### src/rtl/exec_cc_stage.sv
// rtl/exec_cc_stage.sv - Y86 execute-stage condition codes, jXX/cmovXX evaluation and E->M pipeline register
//
// Ports:
//   clk, rst_n                  clock, synchronous active-low reset
//   E_stat/E_icode/E_ifun       instruction in execute
//   E_valA, E_dstE, E_dstM      operand A and destinations carried to memory
//   alu_res, alu_zf/sf/of       ALU result and flags for the current operation
//   m_stat, W_stat              status in memory / writeback (gate CC writes)
//   M_stall, M_bubble           M register control (stall wins over bubble)
//   e_Cnd, e_dstE               combinational condition and effective dstE
//   cc_zf, cc_sf, cc_of         condition-code register
//   M_*                         execute->memory pipeline register
module exec_cc_stage #(
   parameter logic [3:0] RNONE    = 4'hF,
   parameter logic [3:0] ST_AOK   = 4'd1,
   parameter logic [3:0] ST_HLT   = 4'd2,
   parameter logic [3:0] ST_ADR   = 4'd3,
   parameter logic [3:0] ST_INS   = 4'd4,
   parameter logic [3:0] I_NOP    = 4'd1,
   parameter logic [3:0] I_RRMOVQ = 4'd2,
   parameter logic [3:0] I_OPQ    = 4'd6
) (
   input  logic        clk,
   input  logic        rst_n,
   input  logic [3:0]  E_stat,
   input  logic [3:0]  E_icode,
   input  logic [3:0]  E_ifun,
   input  logic [63:0] E_valA,
   input  logic [3:0]  E_dstE,
   input  logic [3:0]  E_dstM,
   input  logic [63:0] alu_res,
   input  logic        alu_zf,
   input  logic        alu_sf,
   input  logic        alu_of,
   input  logic [3:0]  m_stat,
   input  logic [3:0]  W_stat,
   input  logic        M_stall,
   input  logic        M_bubble,
   output logic        e_Cnd,
   output logic [3:0]  e_dstE,
   output logic        cc_zf,
   output logic        cc_sf,
   output logic        cc_of,
   output logic [3:0]  M_stat,
   output logic [3:0]  M_icode,
   output logic        M_Cnd,
   output logic [63:0] M_valE,
   output logic [63:0] M_valA,
   output logic [3:0]  M_dstE,
   output logic [3:0]  M_dstM
);

   logic sf_xor_of;
   logic m_exc;
   logic w_exc;
   logic set_cc;

   // Condition is evaluated from the architectural CC, never from the live ALU flags.
   assign sf_xor_of = cc_sf ^ cc_of;

   always_comb begin
      e_Cnd = 1'b0;
      case (E_ifun)
         4'd0:    e_Cnd = 1'b1;
         4'd1:    e_Cnd = sf_xor_of | cc_zf;
         4'd2:    e_Cnd = sf_xor_of;
         4'd3:    e_Cnd = cc_zf;
         4'd4:    e_Cnd = ~cc_zf;
         4'd5:    e_Cnd = ~sf_xor_of;
         4'd6:    e_Cnd = ~sf_xor_of & ~cc_zf;
         default: e_Cnd = 1'b0;
      endcase
   end

   // A cmov whose condition fails must not write back nor be forwarded.
   assign e_dstE = ((E_icode == I_RRMOVQ) && !e_Cnd) ? RNONE : E_dstE;

   assign m_exc  = (m_stat == ST_HLT) || (m_stat == ST_ADR) || (m_stat == ST_INS);
   assign w_exc  = (W_stat == ST_HLT) || (W_stat == ST_ADR) || (W_stat == ST_INS);
   assign set_cc = (E_icode == I_OPQ) && !m_exc && !w_exc;

   // CC register is not affected by M stall/bubble.
   always_ff @(posedge clk) begin
      if (!rst_n) begin
         cc_zf <= 1'b1;
         cc_sf <= 1'b0;
         cc_of <= 1'b0;
      end else if (set_cc) begin
         cc_zf <= alu_zf;
         cc_sf <= alu_sf;
         cc_of <= alu_of;
      end
   end

   // Priority: reset, stall (hold), bubble, load.
   always_ff @(posedge clk) begin
      if (!rst_n || (!M_stall && M_bubble)) begin
         M_stat  <= ST_AOK;
         M_icode <= I_NOP;
         M_Cnd   <= 1'b0;
         M_valE  <= 64'd0;
         M_valA  <= 64'd0;
         M_dstE  <= RNONE;
         M_dstM  <= RNONE;
      end else if (!M_stall) begin
         M_stat  <= E_stat;
         M_icode <= E_icode;
         M_Cnd   <= e_Cnd;
         M_valE  <= alu_res;
         M_valA  <= E_valA;
         M_dstE  <= e_dstE;
         M_dstM  <= E_dstM;
      end
   end

endmodule

### config.mk
export PLATFORM = ihp-sg13g2
export DESIGN_NAME = exec_cc_stage
export DESIGN_NICKNAME = d
export VERILOG_FILES = /design/src/rtl/exec_cc_stage.sv
export SDC_FILE = /design/constraint.sdc
export NUM_CORES = 1
export LEC_CHECK = 0
export ABC_AREA = 1
export ABC_CLOCK_PERIOD_IN_PS = 1500
export BUFFER_PORTS_ARGS = -buffer_cell sg13g2_buf_2
export CAP_MARGIN = 20
export CORE_MARGIN = 20
export CORE_UTILIZATION = 50
export CTS_CLUSTER_SIZE = 8
export DETAILED_ROUTE_END_ITERATION = 6
export GPL_TIMING_DRIVEN = 0
export PLACE_DENSITY_LB_ADDON = 0.15
export REMOVE_ABC_BUFFERS = 1
export SLEW_MARGIN = 10
export SYNTH_ARGS = -nofsm -noshare
export SYNTH_HDL_FRONTEND = slang
export SYNTH_SLANG_ARGS = --single-unit
### constraint.sdc
create_clock -name clk -period 1.5 [get_ports clk]
set_input_delay 0.375 -clock clk [delete_from_list [all_inputs] [get_ports clk]]
set_output_delay 0.375 -clock clk [all_outputs]
set_load 0.005 [all_outputs]
# Word level (Yosys, flattened, before mapping)
# Cells that the tools add are included.
# totals
regBits	148
# op_classes
n_mux	2
n_eq_ne	14
n_reduce_logical	15
bitwise	5
# ops
op	n
4-bit by 2-bit == test with 1-bit output, second input constant	7
4-bit by 3-bit == test with 1-bit output, second input constant	6
1-bit case mux with 7 select lines	1
1-bit zero test	5
1-bit logical OR	5
4-bit by 1-bit == test with 1-bit output, second input constant	1
1-bit logical AND	4
4-bit zero test	1
4-bit 2-to-1 mux	1
1-bit inverter	2
1-bit AND	1
1-bit OR	1
1-bit bitwise XOR	1

# Longest topological paths before layout
# Gate-level depths: netlist of the first run.
# logic_depth
word_depth	7
ltp_mapped	10
depth_no_buf	10

# Worst setup path after synthesis of the first run
# Ideal clock, no wire load.
# synth_timing
kind	input -> output
from	input port E_ifun[0]
to	output port e_dstE[0]
slack_ps	299
required_time_ps	1125
arrival_time_ps	826
stages	8
path_cell_list	nor2_2 > nor2b_1 > nand2_1 > nand2_1 > nand2_1 > nand3_1 > nand2_2 > nand2_2
# synth_between
elab_chain_cells	5
word_cells_on_any_way	11
classes_between	6 x eq/ne; 2 x mux; 3 x reduce/logical
# synth_lines
element	line_no	rtl
start: declaration	27	input logic [3:0] E_ifun,
4-bit by 3-bit == test with 1-bit output (tied with other cells)	63	case (E_ifun)
1-bit case mux with 7 select lines *	63	
1-bit zero test *	76	assign e_dstE = ((E_icode == I_RRMOVQ) && !e_Cnd) ? RNONE : E_dstE;
1-bit logical AND *	76	
4-bit 2-to-1 mux *	76	
end: declaration	40	output logic [3:0] e_dstE,
# Mark *: on every way between the ends. The rest lies on a longest branch, timed or not.

# Worst setup path after layout of the first run
# layout_timing
from	register cc_of
to	output port e_dstE[3]
# layout_between
elab_chain_cells	7
word_cells_on_any_way	8
classes_between	2 x mux; 4 x bitwise; 2 x reduce/logical
# layout_lines
element	line_no	rtl
start: declaration	43	output logic cc_of,
start signal: assignment	91	cc_of <= alu_of;
1-bit bitwise XOR *	59	assign sf_xor_of = cc_sf ^ cc_of;
1-bit inverter	69, 70	
1-bit AND	70	4'd6: e_Cnd = ~sf_xor_of & ~cc_zf;
1-bit case mux with 7 select lines *	63	
1-bit zero test *	76	
1-bit logical AND *	76	
4-bit 2-to-1 mux *	76	
# Marks and branches as above.

==> results.txt, run 1 <==
clk slew on worst S/H paths = 0.03 ns
Die ar. = 38700 um2
register area share after synthesis = 59.0%
Max clock buf depth = 3
Post-Syn Area per Cell = 17.9 um2
Synth Instances = 686
dpl ws = -1.02 ns
largest family of logic cells by synthesized area = simple AND/OR/NAND/NOR gates
Worst EP required = 1.12 ns
WL per Instance = 25.5 um
Final setup viols = 5
global-route wire length before repair = 46100 um
post-synthesis simple-gate area fraction = 19.3%
Netlist Area Pre-Place = 12300 um2
top_reg_cell synth = dfrbpq_1
Final Hold Viols = 0
die height = 197 um
Multi-input gate area = 4310 um2
Hold WC Path Type = input port to flip-flop
max-slew violation count = 0
xor/xnor share of the synthesized area = 0.236%
Max Clk Rate = 648 MHz
Area contributors post-synth = dfrbpq_1 (59%), nand2_1 (17%), a21oi_2 (12%), a21oi_1 (3.2%), buf_8 (3.1%)
1st-iter DRT viols = 270
routed wire length = 31700 um
RSZ-0062 raised after global routing = yes
status = finished with violations
vias = 6023
DRC viols = 0
critical-path cell list = xor2_1, nand2b_1, nand2_1, nand2_1, nand3_1, nand2_2, nand2_2, buf_2
fin crit period = 1.54 ns
Post-DP HPWL = 25600 um
number of global-route vias before repair = 6253
CTS tree = built
Tapcells = 0
max_slew headroom = 90.5%
CTS HTree Levels = 5
ANT cells = 0
first drt pass iteration count = 4
CP max-delay cell = dfrbpq_2
slowest stage delay, CP = 0.20 ns
RD Place Congestion = 0.594
synth warn = 1
PortBufs = 315
Crit Path Class = flip-flop to output pin
VDD IR max = 17.0 mV
Leak = 497 nW
num ports = 316
later-pin clock latency in the skew report = 0.37 ns
Worst Hold Depth = 3
cell with the most instances after synthesis = nand2_1
Metal4 WL = 370 um
Post-CTS Hold Fix Bufs = 0
Detail Route Metal3 WL = 14300 um
Final #Nets = 1393
max-cap viol count = 0
FILL cells = 1046
Post-synth top cells = nand2_1 (292), dfrbpq_1 (148), a21oi_2 (101)
max-fanout violation count = 1
Reg area = 7250 um2
post-synthesis compound-gate area fraction = 15.5%
Netlist cell types = 23
Clock Tree Root = buf_8
final instance area = 17800 um2
Metal2 WL = 17000 um
layout cell share with drive strength beyond 1 = 39.8%
largest net degree at the start of global routing = 17
failing checks = max-fanout violations, negative setup slack
Yosys top cell by area = dfrbpq_1
R2R depth = 10
mux cell area share after synthesis = 0%
grt total ovfl = 0
row count = 40
Arrival @ worst endpoint = 1.17 ns
via/cell ratio = 4.86
Area Overhead vs Synth = 44.9%
Synth top area share = 59.0%
Worst Skew = 0.00328 ns
Critical Path End Type = output pin
Initial Util = 52.0%
Buf/Inv on CP = 1
worst slew pin tran = 0.238 ns
core area = 23700 um2
cts bufs inserted = 49
number of nets with antenna violations after routing = 0
type of origin of the critical path = flip-flop
GRT Util Overall = 10.7%
CTS sink cnt = 148
Critical Path Stages = 8
initial antenna violation count = 0
PD cells = 613 nW/um2
placed inst area = 16100 um2
Yosys reg bits = 148
setup tns final = -0.176 ns
crit-path leading delay family = simple AND/OR/NAND/NOR gates
DIE WIDTH = 197 um
final worst-path cycle share = 103%
fin worst setup slack = -0.0431 ns
CP max FO = 4
hold slack = 0.178 ns
metal layers:
metal | vias up | GRT usage (%) | part of all wire, %
Metal5 | - | 0 | 0.028
Metal4 | 2 | 0 | 1.2
Metal3 | 56 | 17.3 | 45
Metal2 | 2691 | 26.7 | 54
Metal1 | 3274 | - | -
path summary, 6_finish.rpt:
| kind | from | end | slack [ns] |
|---|---|---|---|
| worst max-delay path | cc_of | e_dstE[3] | -0.04 |
| worst min-delay path | alu_res[35] | M_valE[35] | 0.18 |
| worst max register to register | cc_of | M_dstE[2] | 0.50 |
| worst min register to register | M_valE[33] | M_valE[33] | 0.30 |
cells in the final DEF, fill, tap and decap left out:
cell type    n
buf_2      325
nand2_1    292
tiehi      148
dfrbpq_1   146
a21oi_2    101
buf_1       62
a21oi_1     43
buf_8       33
inv_1       27
buf_16      16
nand3_1      9
nor2_1       8
buf_4        7
o21ai_1      6
nand2_2      6
dfrbpq_2     2
nor2_2       1
xor2_1       1
nand2b_1     1
xnor2_1      1
nor2b_1      1
inv_2        1
inv_4        1
or2_1        1
nor3_1       1
through the flow:
stage	power (mW)	std cells	util (%)
2_1_floorplan	5.91	785	-
3_3_place_gp	6.32	1100	65.9
3_5_place_dp	6.34	1172	68.1
4_1_cts	10.9	1238	75.1
5_1_grt	11.2	1240	75.3
6_report	10.9	1240	75.3
flip-flops by register name (all words and copies together), names as in the netlist:
signal   cells
cc_of        1
cc_sf        1
M_dstM       4
M_Cnd        1
cc_zf        1
M_valE      64
M_stat       4
M_valA      64
M_icode      4
M_dstE       4
cells by family after synthesis:
group	Yosys count
xor+xnor	2
buf+inv	65
other cells	1
simple gates	320
compound gates	150
flops	148
report_power, final:
part | total, mW | switching, mW | internal (mW)
Clock | 4.58 | 1.40 | 3.18
Sequential | 5.59 | 0.0556 | 5.53
Combinational | 0.737 | 0.411 | 0.326
layout make-up:
type                       count  area share, %
tie                          148           6.03
sequential                   148           40.7
clock inverter                12          0.367
timing repair buffer         394           19.7
multi-input combinational    472           24.2
clock buffer                  49           8.45
inverter                      17          0.560
worst min-delay path: cells and delay by family:
family / cells / cell delay [ns]
AO/OA/AOI/OAI: 1 / 0.05
AND/OR/NAND/NOR: 1 / 0.03
buffers and inverters: 1 / 0.06
what timing repair did:
| action | CTS | global route |
|---|---|---|
| pin swaps | 4 | 4 |
| setup buffers | 6 | 3 |
| gates resized for setup | 23 | 3 |
| gates cloned | 0 | 0 |
| setup endpoints to repair | 143 | 83 |
(Power assumes the default switching activity.)
==> inputs of run 2 (changes only) <==
Settings changed: PLACE_DENSITY set to 0.92, PLACE_DENSITY_LB_ADDON 0.15 to unset, RECOVER_POWER set to 25.
==> run 2 against run 1 <==
Against the previous run:
- the flow still finishes with violations (max-fanout violations, negative setup slack)
- sequential share of layout area fell by 0.14 points
- design area rose by 0.34%
- combinational power rose by 3.7%
- largest power group unchanged
==> results.txt, run 2 (same netlist as run 1, synthesis figures left out) <==
vias = 6403 (+6.3%)
worst setup path endpoint = e_dstE[1]
Worst EP required = 1.12 ns (about the same)
RD Place Congestion = 0.604 (+1.6%)
Arrival @ worst endpoint = 1.23 ns (+0.06 ns)
Initial Util = 52.0% (unchanged)
Leak = 494 nW (-0.68%)
number of global-route vias before repair = 6516 (+4.2%)
later-pin clock latency in the skew report = 0.37 ns (about the same)
initial antenna violation count = 0 (unchanged)
CTS HTree Levels = 5 (unchanged)
first drt pass iteration count = 5 (+1)
Detail Route Metal3 WL = 14600 um (+2.1%)
Worst Skew = 0.00384 ns (+0.000560 ns)
Critical Path End Type = output pin
Worst R2R Start = cc_sf
CP max FO = 4 (unchanged)
ANT cells = 0 (unchanged)
dpl ws = -1.14 ns (-0.125 ns)
Reg2Reg Setup Slack = -0.04 ns (-0.54 ns)
clk slew on worst S/H paths = 0.03 ns (about the same)
Largest regs = M_valA (64), M_valE (64)
Area Overhead vs Synth = 45.4%
max-slew violation count = 0 (unchanged)
global-route wire length before repair = 49700 um (+7.9%)
slowest stage delay, CP = 0.20 ns (about the same)
CTS tree = built
PD cells = 612 nW/um2 (-0.16%)
start point of the critical path = cc_sf
Hold WC Path Type = input port to flip-flop
via/cell ratio = 5.09 (+4.9%)
Post-CTS Hold Fix Bufs = 0 (unchanged)
Clock Tree Root = buf_8
commonest non-fill, non-tap cell in the layout = nand2_1
core area = 23700 um2 (unchanged)
DIE WIDTH = 197 um (unchanged)
Crit Path Class = flip-flop to output pin
routed wire length = 33900 um (+7.0%)
max layer used = Metal5
max_slew headroom = 92.4% (+1.9 points)
RSZ-0062 raised after global routing = yes
Max clock buf depth = 3 (unchanged)
worst slew pin tran = 0.190 ns (-0.0478 ns)
WL per Instance = 27.0 um (+5.5%)
Max Clk Rate = 621 MHz (-4.1%)
PortBufs = 315 (unchanged)
final worst-path cycle share = 107% (+4.4 points)
Final #Nets = 1410 (+1.2%)
type of origin of the critical path = flip-flop
Final Hold Viols = 0 (unchanged)
R2R depth = 17 (+7)
status = finished with violations
cts bufs inserted = 49 (unchanged)
num ports = 316 (unchanged)
DRC viols = 0 (unchanged)
GRT Util Overall = 11.5% (+0.77 points)
CTS sink cnt = 148 (unchanged)
critical-path cell list = xor2_1, nand2b_1, nand2_1, nand2_1, nand3_1, nand2_2, nand2_2, buf_2
Die ar. = 38700 um2 (unchanged)
grt total ovfl = 0 (unchanged)
fin crit period = 1.61 ns (+0.0664 ns)
VDD IR max = 35.9 mV (+110%)
row count = 40 (unchanged)
1st-iter DRT viols = 386 (+43%)
Tapcells = 0 (unchanged)
number of nets with antenna violations after routing = 0 (unchanged)
commonest non-fill, non-tap cells in the layout = nand2_1 (293), buf_2 (262), tiehi (148)
r2r endpoint = M_dstE[1]
Metal2 WL = 18300 um (+8.0%)
Post-DP HPWL = 26700 um (+4.1%)
largest net degree at the start of global routing = 17 (unchanged)
Metal4 WL = 919 um (+150%)
fin worst setup slack = -0.110 ns (-0.0664 ns)
max-fanout violation count = 1 (unchanged)
Final setup viols = 6 (+1)
layout cell share with drive strength beyond 1 = 34.7% (-5.1 points)
setup tns final = -0.536 ns (-0.360 ns)
CP max-delay cell = dfrbpq_2
failing checks = max-fanout violations, negative setup slack
die height = 197 um (unchanged)
max-cap viol count = 0 (unchanged)
run 2: changes by cell type in the layout (fill, tap and decap cells not counted):
cell     previous run  this run
inv_2               1         2
nand2_1           292       293
buf_8              33        34
buf_4               7        12
buf_2             325       262
inv_1              27        26
nand2_2             6         5
buf_1              62       136
run 2: critical path, delay by kind of cell, from the launching register on:
family / cells / cell delay (ns)
DFF: 1 / 0.20
buffers and inverters: 1 / 0.09
xor gates and xnor gates: 1 / 0.12
and+or+nand+nor: 6 / 0.47
run 2: cell type report:
class / count / area, um2
multi-input cells: 472 / 4310
clock buffers: 49 / 1500
clock inverters: 12 / 65.3
tie cells: 148 / 1070
repair buffers: 411 / 3560
flip-flops and latches: 148 / 7250
inverters: 17 / 102
fillers: 1041 / 5790
run 2: what timing repair did:
| item | in CTS | in global routing |
|---|---|---|
| pin swaps | 5 | 6 |
| setup buffers | 17 | 4 |
| gates cloned | 0 | 0 |
| resized for setup | 31 | 16 |
| setup endpoints to repair | 150 | 101 |
run 2: power breakdown:
group / switching, mW / internal, mW
sequential: 0.0595 / 5.53
combinational: 0.436 / 0.328
clock: 1.39 / 3.18
run 2: per-stage QoR:
stage / power, mW / cell area [um2] / util [%] / std cells / hold WS [ns]
floorplan: 5.91 / 12700 / - / 785 / 0.284
global placement: 6.32 / 15600 / 65.9 / 1100 / 0.286
detailed placement: 6.36 / 16200 / 68.3 / 1179 / 0.290
CTS: 10.9 / 17900 / 75.7 / 1254 / 0.156
global route: 11.2 / 17900 / 75.5 / 1257 / 0.159
finish: 10.9 / 17900 / 75.5 / 1257 / 0.180
run 2: worst min path at each step:
stage	start	to	slack (ns)	cells after the start
final	alu_res[10]	M_valE[10]	0.18	3
after global routing	alu_res[21]	M_valE[21]	0.16	3
after CTS	alu_res[27]	M_valE[27]	0.16	3
after detailed placement	M_valE[33]	M_valE[33]	0.29	2
after global placement	M_valE[33]	M_valE[33]	0.29	2
after floorplan	M_valE[33]	M_valE[33]	0.28	2
run 2: per-layer routing:
metal	track usage [%]	vias to the layer above
Metal5	0	-
Metal1	-	3299
Metal3	17.3	168
Metal4	0.149	4
Metal2	30.0	2932
==> inputs of run 3 (changes only) <==
Settings changed: CORE_UTILIZATION 50 to 40, PLACE_DENSITY 0.92 to 0.78, REMOVE_ABC_BUFFERS 1 to unset.
==> run 3 against run 2 <==
Against the previous run:
- the flow still finishes with violations (max-fanout violations, negative setup slack)
- critical path depth up 1
- cell count up 1.4%
- clock skew fell by 0.0011 ns
- flip-flop and latch count unchanged
- critical path type unchanged
- largest cell class unchanged
==> results.txt, run 3 (same netlist as run 1, synthesis figures left out) <==
Worst R2R Start = cc_of
global-route wire length before repair = 49300 um (-0.78%)
Post-CTS Hold Fix Bufs = 0 (unchanged)
core area = 29700 um2 (+26%)
first drt pass iteration count = 4 (-1)
Detail Route Metal3 WL = 16300 um (+11%)
Final setup viols = 78 (+72)
worst slew pin tran = 0.287 ns (+0.0971 ns)
RD Place Congestion = 0.607 (+0.48%)
cts bufs inserted = 49 (unchanged)
placed inst area = 16500 um2 (+2.4%)
Arrival @ worst endpoint = 1.28 ns (+0.05 ns)
hold_sp = alu_res[27]
Pwr Total = 11.0 mW (+0.40%)
PortBufs = 314 (-0.32%)
GRT Util Overall = 9.70% (-1.8 points)
1st-iter DRT viols = 272 (-30%)
Die ar. = 46400 um2 (+20%)
Post-DP HPWL = 27900 um (+4.8%)
Critical Path End Type = output pin
DRC viols = 0 (unchanged)
max-fanout violation count = 1 (unchanged)
DIE WIDTH = 215 um (+9.4%)
critical-path cell list = xor2_1, nand2b_1, nand2_1, nand2_1, nand3_1, nand2_2, buf_1, nand2_2, buf_2
PD cells = 605 nW/um2 (-1.1%)
fin worst setup slack = -0.157 ns (-0.0479 ns)
initial antenna violation count = 0 (unchanged)
Area Overhead vs Synth = 47.5%
r2r endpoint = M_dstE[2]
largest net degree at the start of global routing = 17 (unchanged)
setup tns final = -3.71 ns (-3.17 ns)
RSZ-0062 raised after global routing = yes
worst min-delay path endpoint = M_valE[27]
Final #Nets = 1427 (+1.2%)
vias = 6274 (-2.0%)
Largest regs = M_valA (64), M_valE (64)
max-cap viol count = 0 (unchanged)
Worst EP required = 1.12 ns (about the same)
fin crit period = 1.66 ns (+0.0479 ns)
clk slew on worst S/H paths = 0.03 ns (about the same)
CTS tree = built
CP max-delay cell = dfrbpq_2
later-pin clock latency in the skew report = 0.37 ns (about the same)
CP max FO = 4 (unchanged)
CTS HTree Levels = 5 (unchanged)
Metal2 WL = 17300 um (-5.5%)
max layer used = Metal4
Reg2Reg Setup Slack = -0.11 ns (-0.07 ns)
Hold WC Path Type = input port to flip-flop
Tapcells = 0 (unchanged)
failing checks = max-fanout violations, negative setup slack
R2R depth = 19 (+2)
Leak = 846 nW (+71%)
FILL cells = 1593 (+53%)
Worst Hold Depth = 3 (unchanged)
CTS sink cnt = 148 (unchanged)
status = finished with violations
grt total ovfl = 0 (unchanged)
Final Hold Viols = 0 (unchanged)
via/cell ratio = 4.92 (-3.3%)
WL per Instance = 26.9 um (-0.30%)
row count = 45 (+13%)
die height = 215 um (+9.4%)
Max clock buf depth = 3 (unchanged)
commonest non-fill, non-tap cells in the layout = nand2_1 (291), buf_2 (262), buf_1 (150)
Non-Filler Instances = 1274 (+1.4%)
slowest stage delay, CP = 0.19 ns (about the same)
final instance area = 18100 um2 (+1.5%)
Worst Skew = 0.00271 ns (-0.00113 ns)
final worst-path cycle share = 110% (+3.2 points)
layout cell share with drive strength beyond 1 = 34.3% (-0.38 points)
max_slew headroom = 88.5% (-3.9 points)
routed wire length = 34200 um (+1.0%)
Max Clk Rate = 603 MHz (-2.9%)
num ports = 316 (unchanged)
ANT cells = 0 (unchanged)
type of origin of the critical path = flip-flop
hold slack = 0.180 ns (+0.000372 ns)
number of global-route vias before repair = 6617 (+1.6%)
Initial Util = 41.4% (-11 points)
VDD IR max = 17.9 mV (-50%)
number of nets with antenna violations after routing = 0 (unchanged)
Clock Tree Root = buf_8
Placed Cells = 1194 (+1.3%)
max-slew violation count = 0 (unchanged)
Metal4 WL = 650 um (-29%)
commonest non-fill, non-tap cell in the layout = nand2_1
Crit Path Class = flip-flop to output pin
==> run 3: cell count changes in the layout (fill, tap and decap cells not counted) <==
| cell | before | now |
|---|---|---|
| a21oi_1 | 43 | 45 |
| a21oi_2 | 101 | 99 |
| buf_1 | 136 | 150 |
| buf_4 | 12 | 1 |
| buf_8 | 34 | 48 |
| inv_1 | 26 | 28 |
| inv_2 | 2 | 0 |
| nand2_1 | 293 | 291 |
| nand2_2 | 5 | 7 |
==> run 3: how the worst max path moves through the flow <==
stage                  to      start  cells past startpoint  slack, ns
2_1_floorplan   e_dstE[0]  E_ifun[0]                      8       0.30
3_3_place_gp    e_dstE[2]  E_ifun[0]                     10      -0.03
3_5_place_dp   M_valA[51]    M_stall                     11      -0.75
4_1_cts         e_dstE[2]      cc_of                      8      -0.13
5_1_grt         e_dstE[0]      cc_of                      9      -0.26
6_report        e_dstE[0]      cc_of                      9      -0.16
==> run 3: power breakdown <==
part,internal (mW),switching [mW]
Clock,3.18,1.40
Combinational,0.358,0.439
Sequential,5.53,0.0580
Total,9.07,1.90
==> run 3: area by class of cell <==
cell class	instances	area, um2	area share (%)
sequential	148	7250	40.0
multi-input combinational	472	4300	23.7
timing repair buffer	380	3230	17.8
clock buffer	49	1500	8.29
tie	148	1070	5.92
buffer	48	606	3.34
inverter	17	98.0	0.540
clock inverter	12	65.3	0.360
==> run 3: metrics by stage <==
step,worst slack [ns],utilization [%]
2_1_floorplan,0.299,-
3_3_place_gp,-0.0282,54.5
3_5_place_dp,-0.748,55.7
4_1_cts,-0.129,61.4
5_1_grt,-0.259,61.0
6_report,-0.157,61.0
==> run 3: per-layer routing <==
layer | track usage, % | vias up
Metal5 | 0 | -
Metal4 | 0.241 | 0
Metal3 | 16.4 | 96
Metal2 | 22.8 | 2838
Metal1 | - | 3340
==> run 3: repair_timing <==
| item | 4_1_cts | 5_1_grt |
|---|---|---|
| resized for setup | 5 | 3 |
| cloned | 0 | 0 |
| setup buffers | 16 | 3 |
| pin swaps | 5 | 4 |
| setup endpoints to repair | 93 | 6 |
==> run 3: critical path: cells and delay by family, from the launching register on <==
family,cells,cell delay (ns)
xor gates and xnor gates,1,0.11
buffers and inverters,2,0.18
DFF,1,0.19
and+or+nand+nor,6,0.44
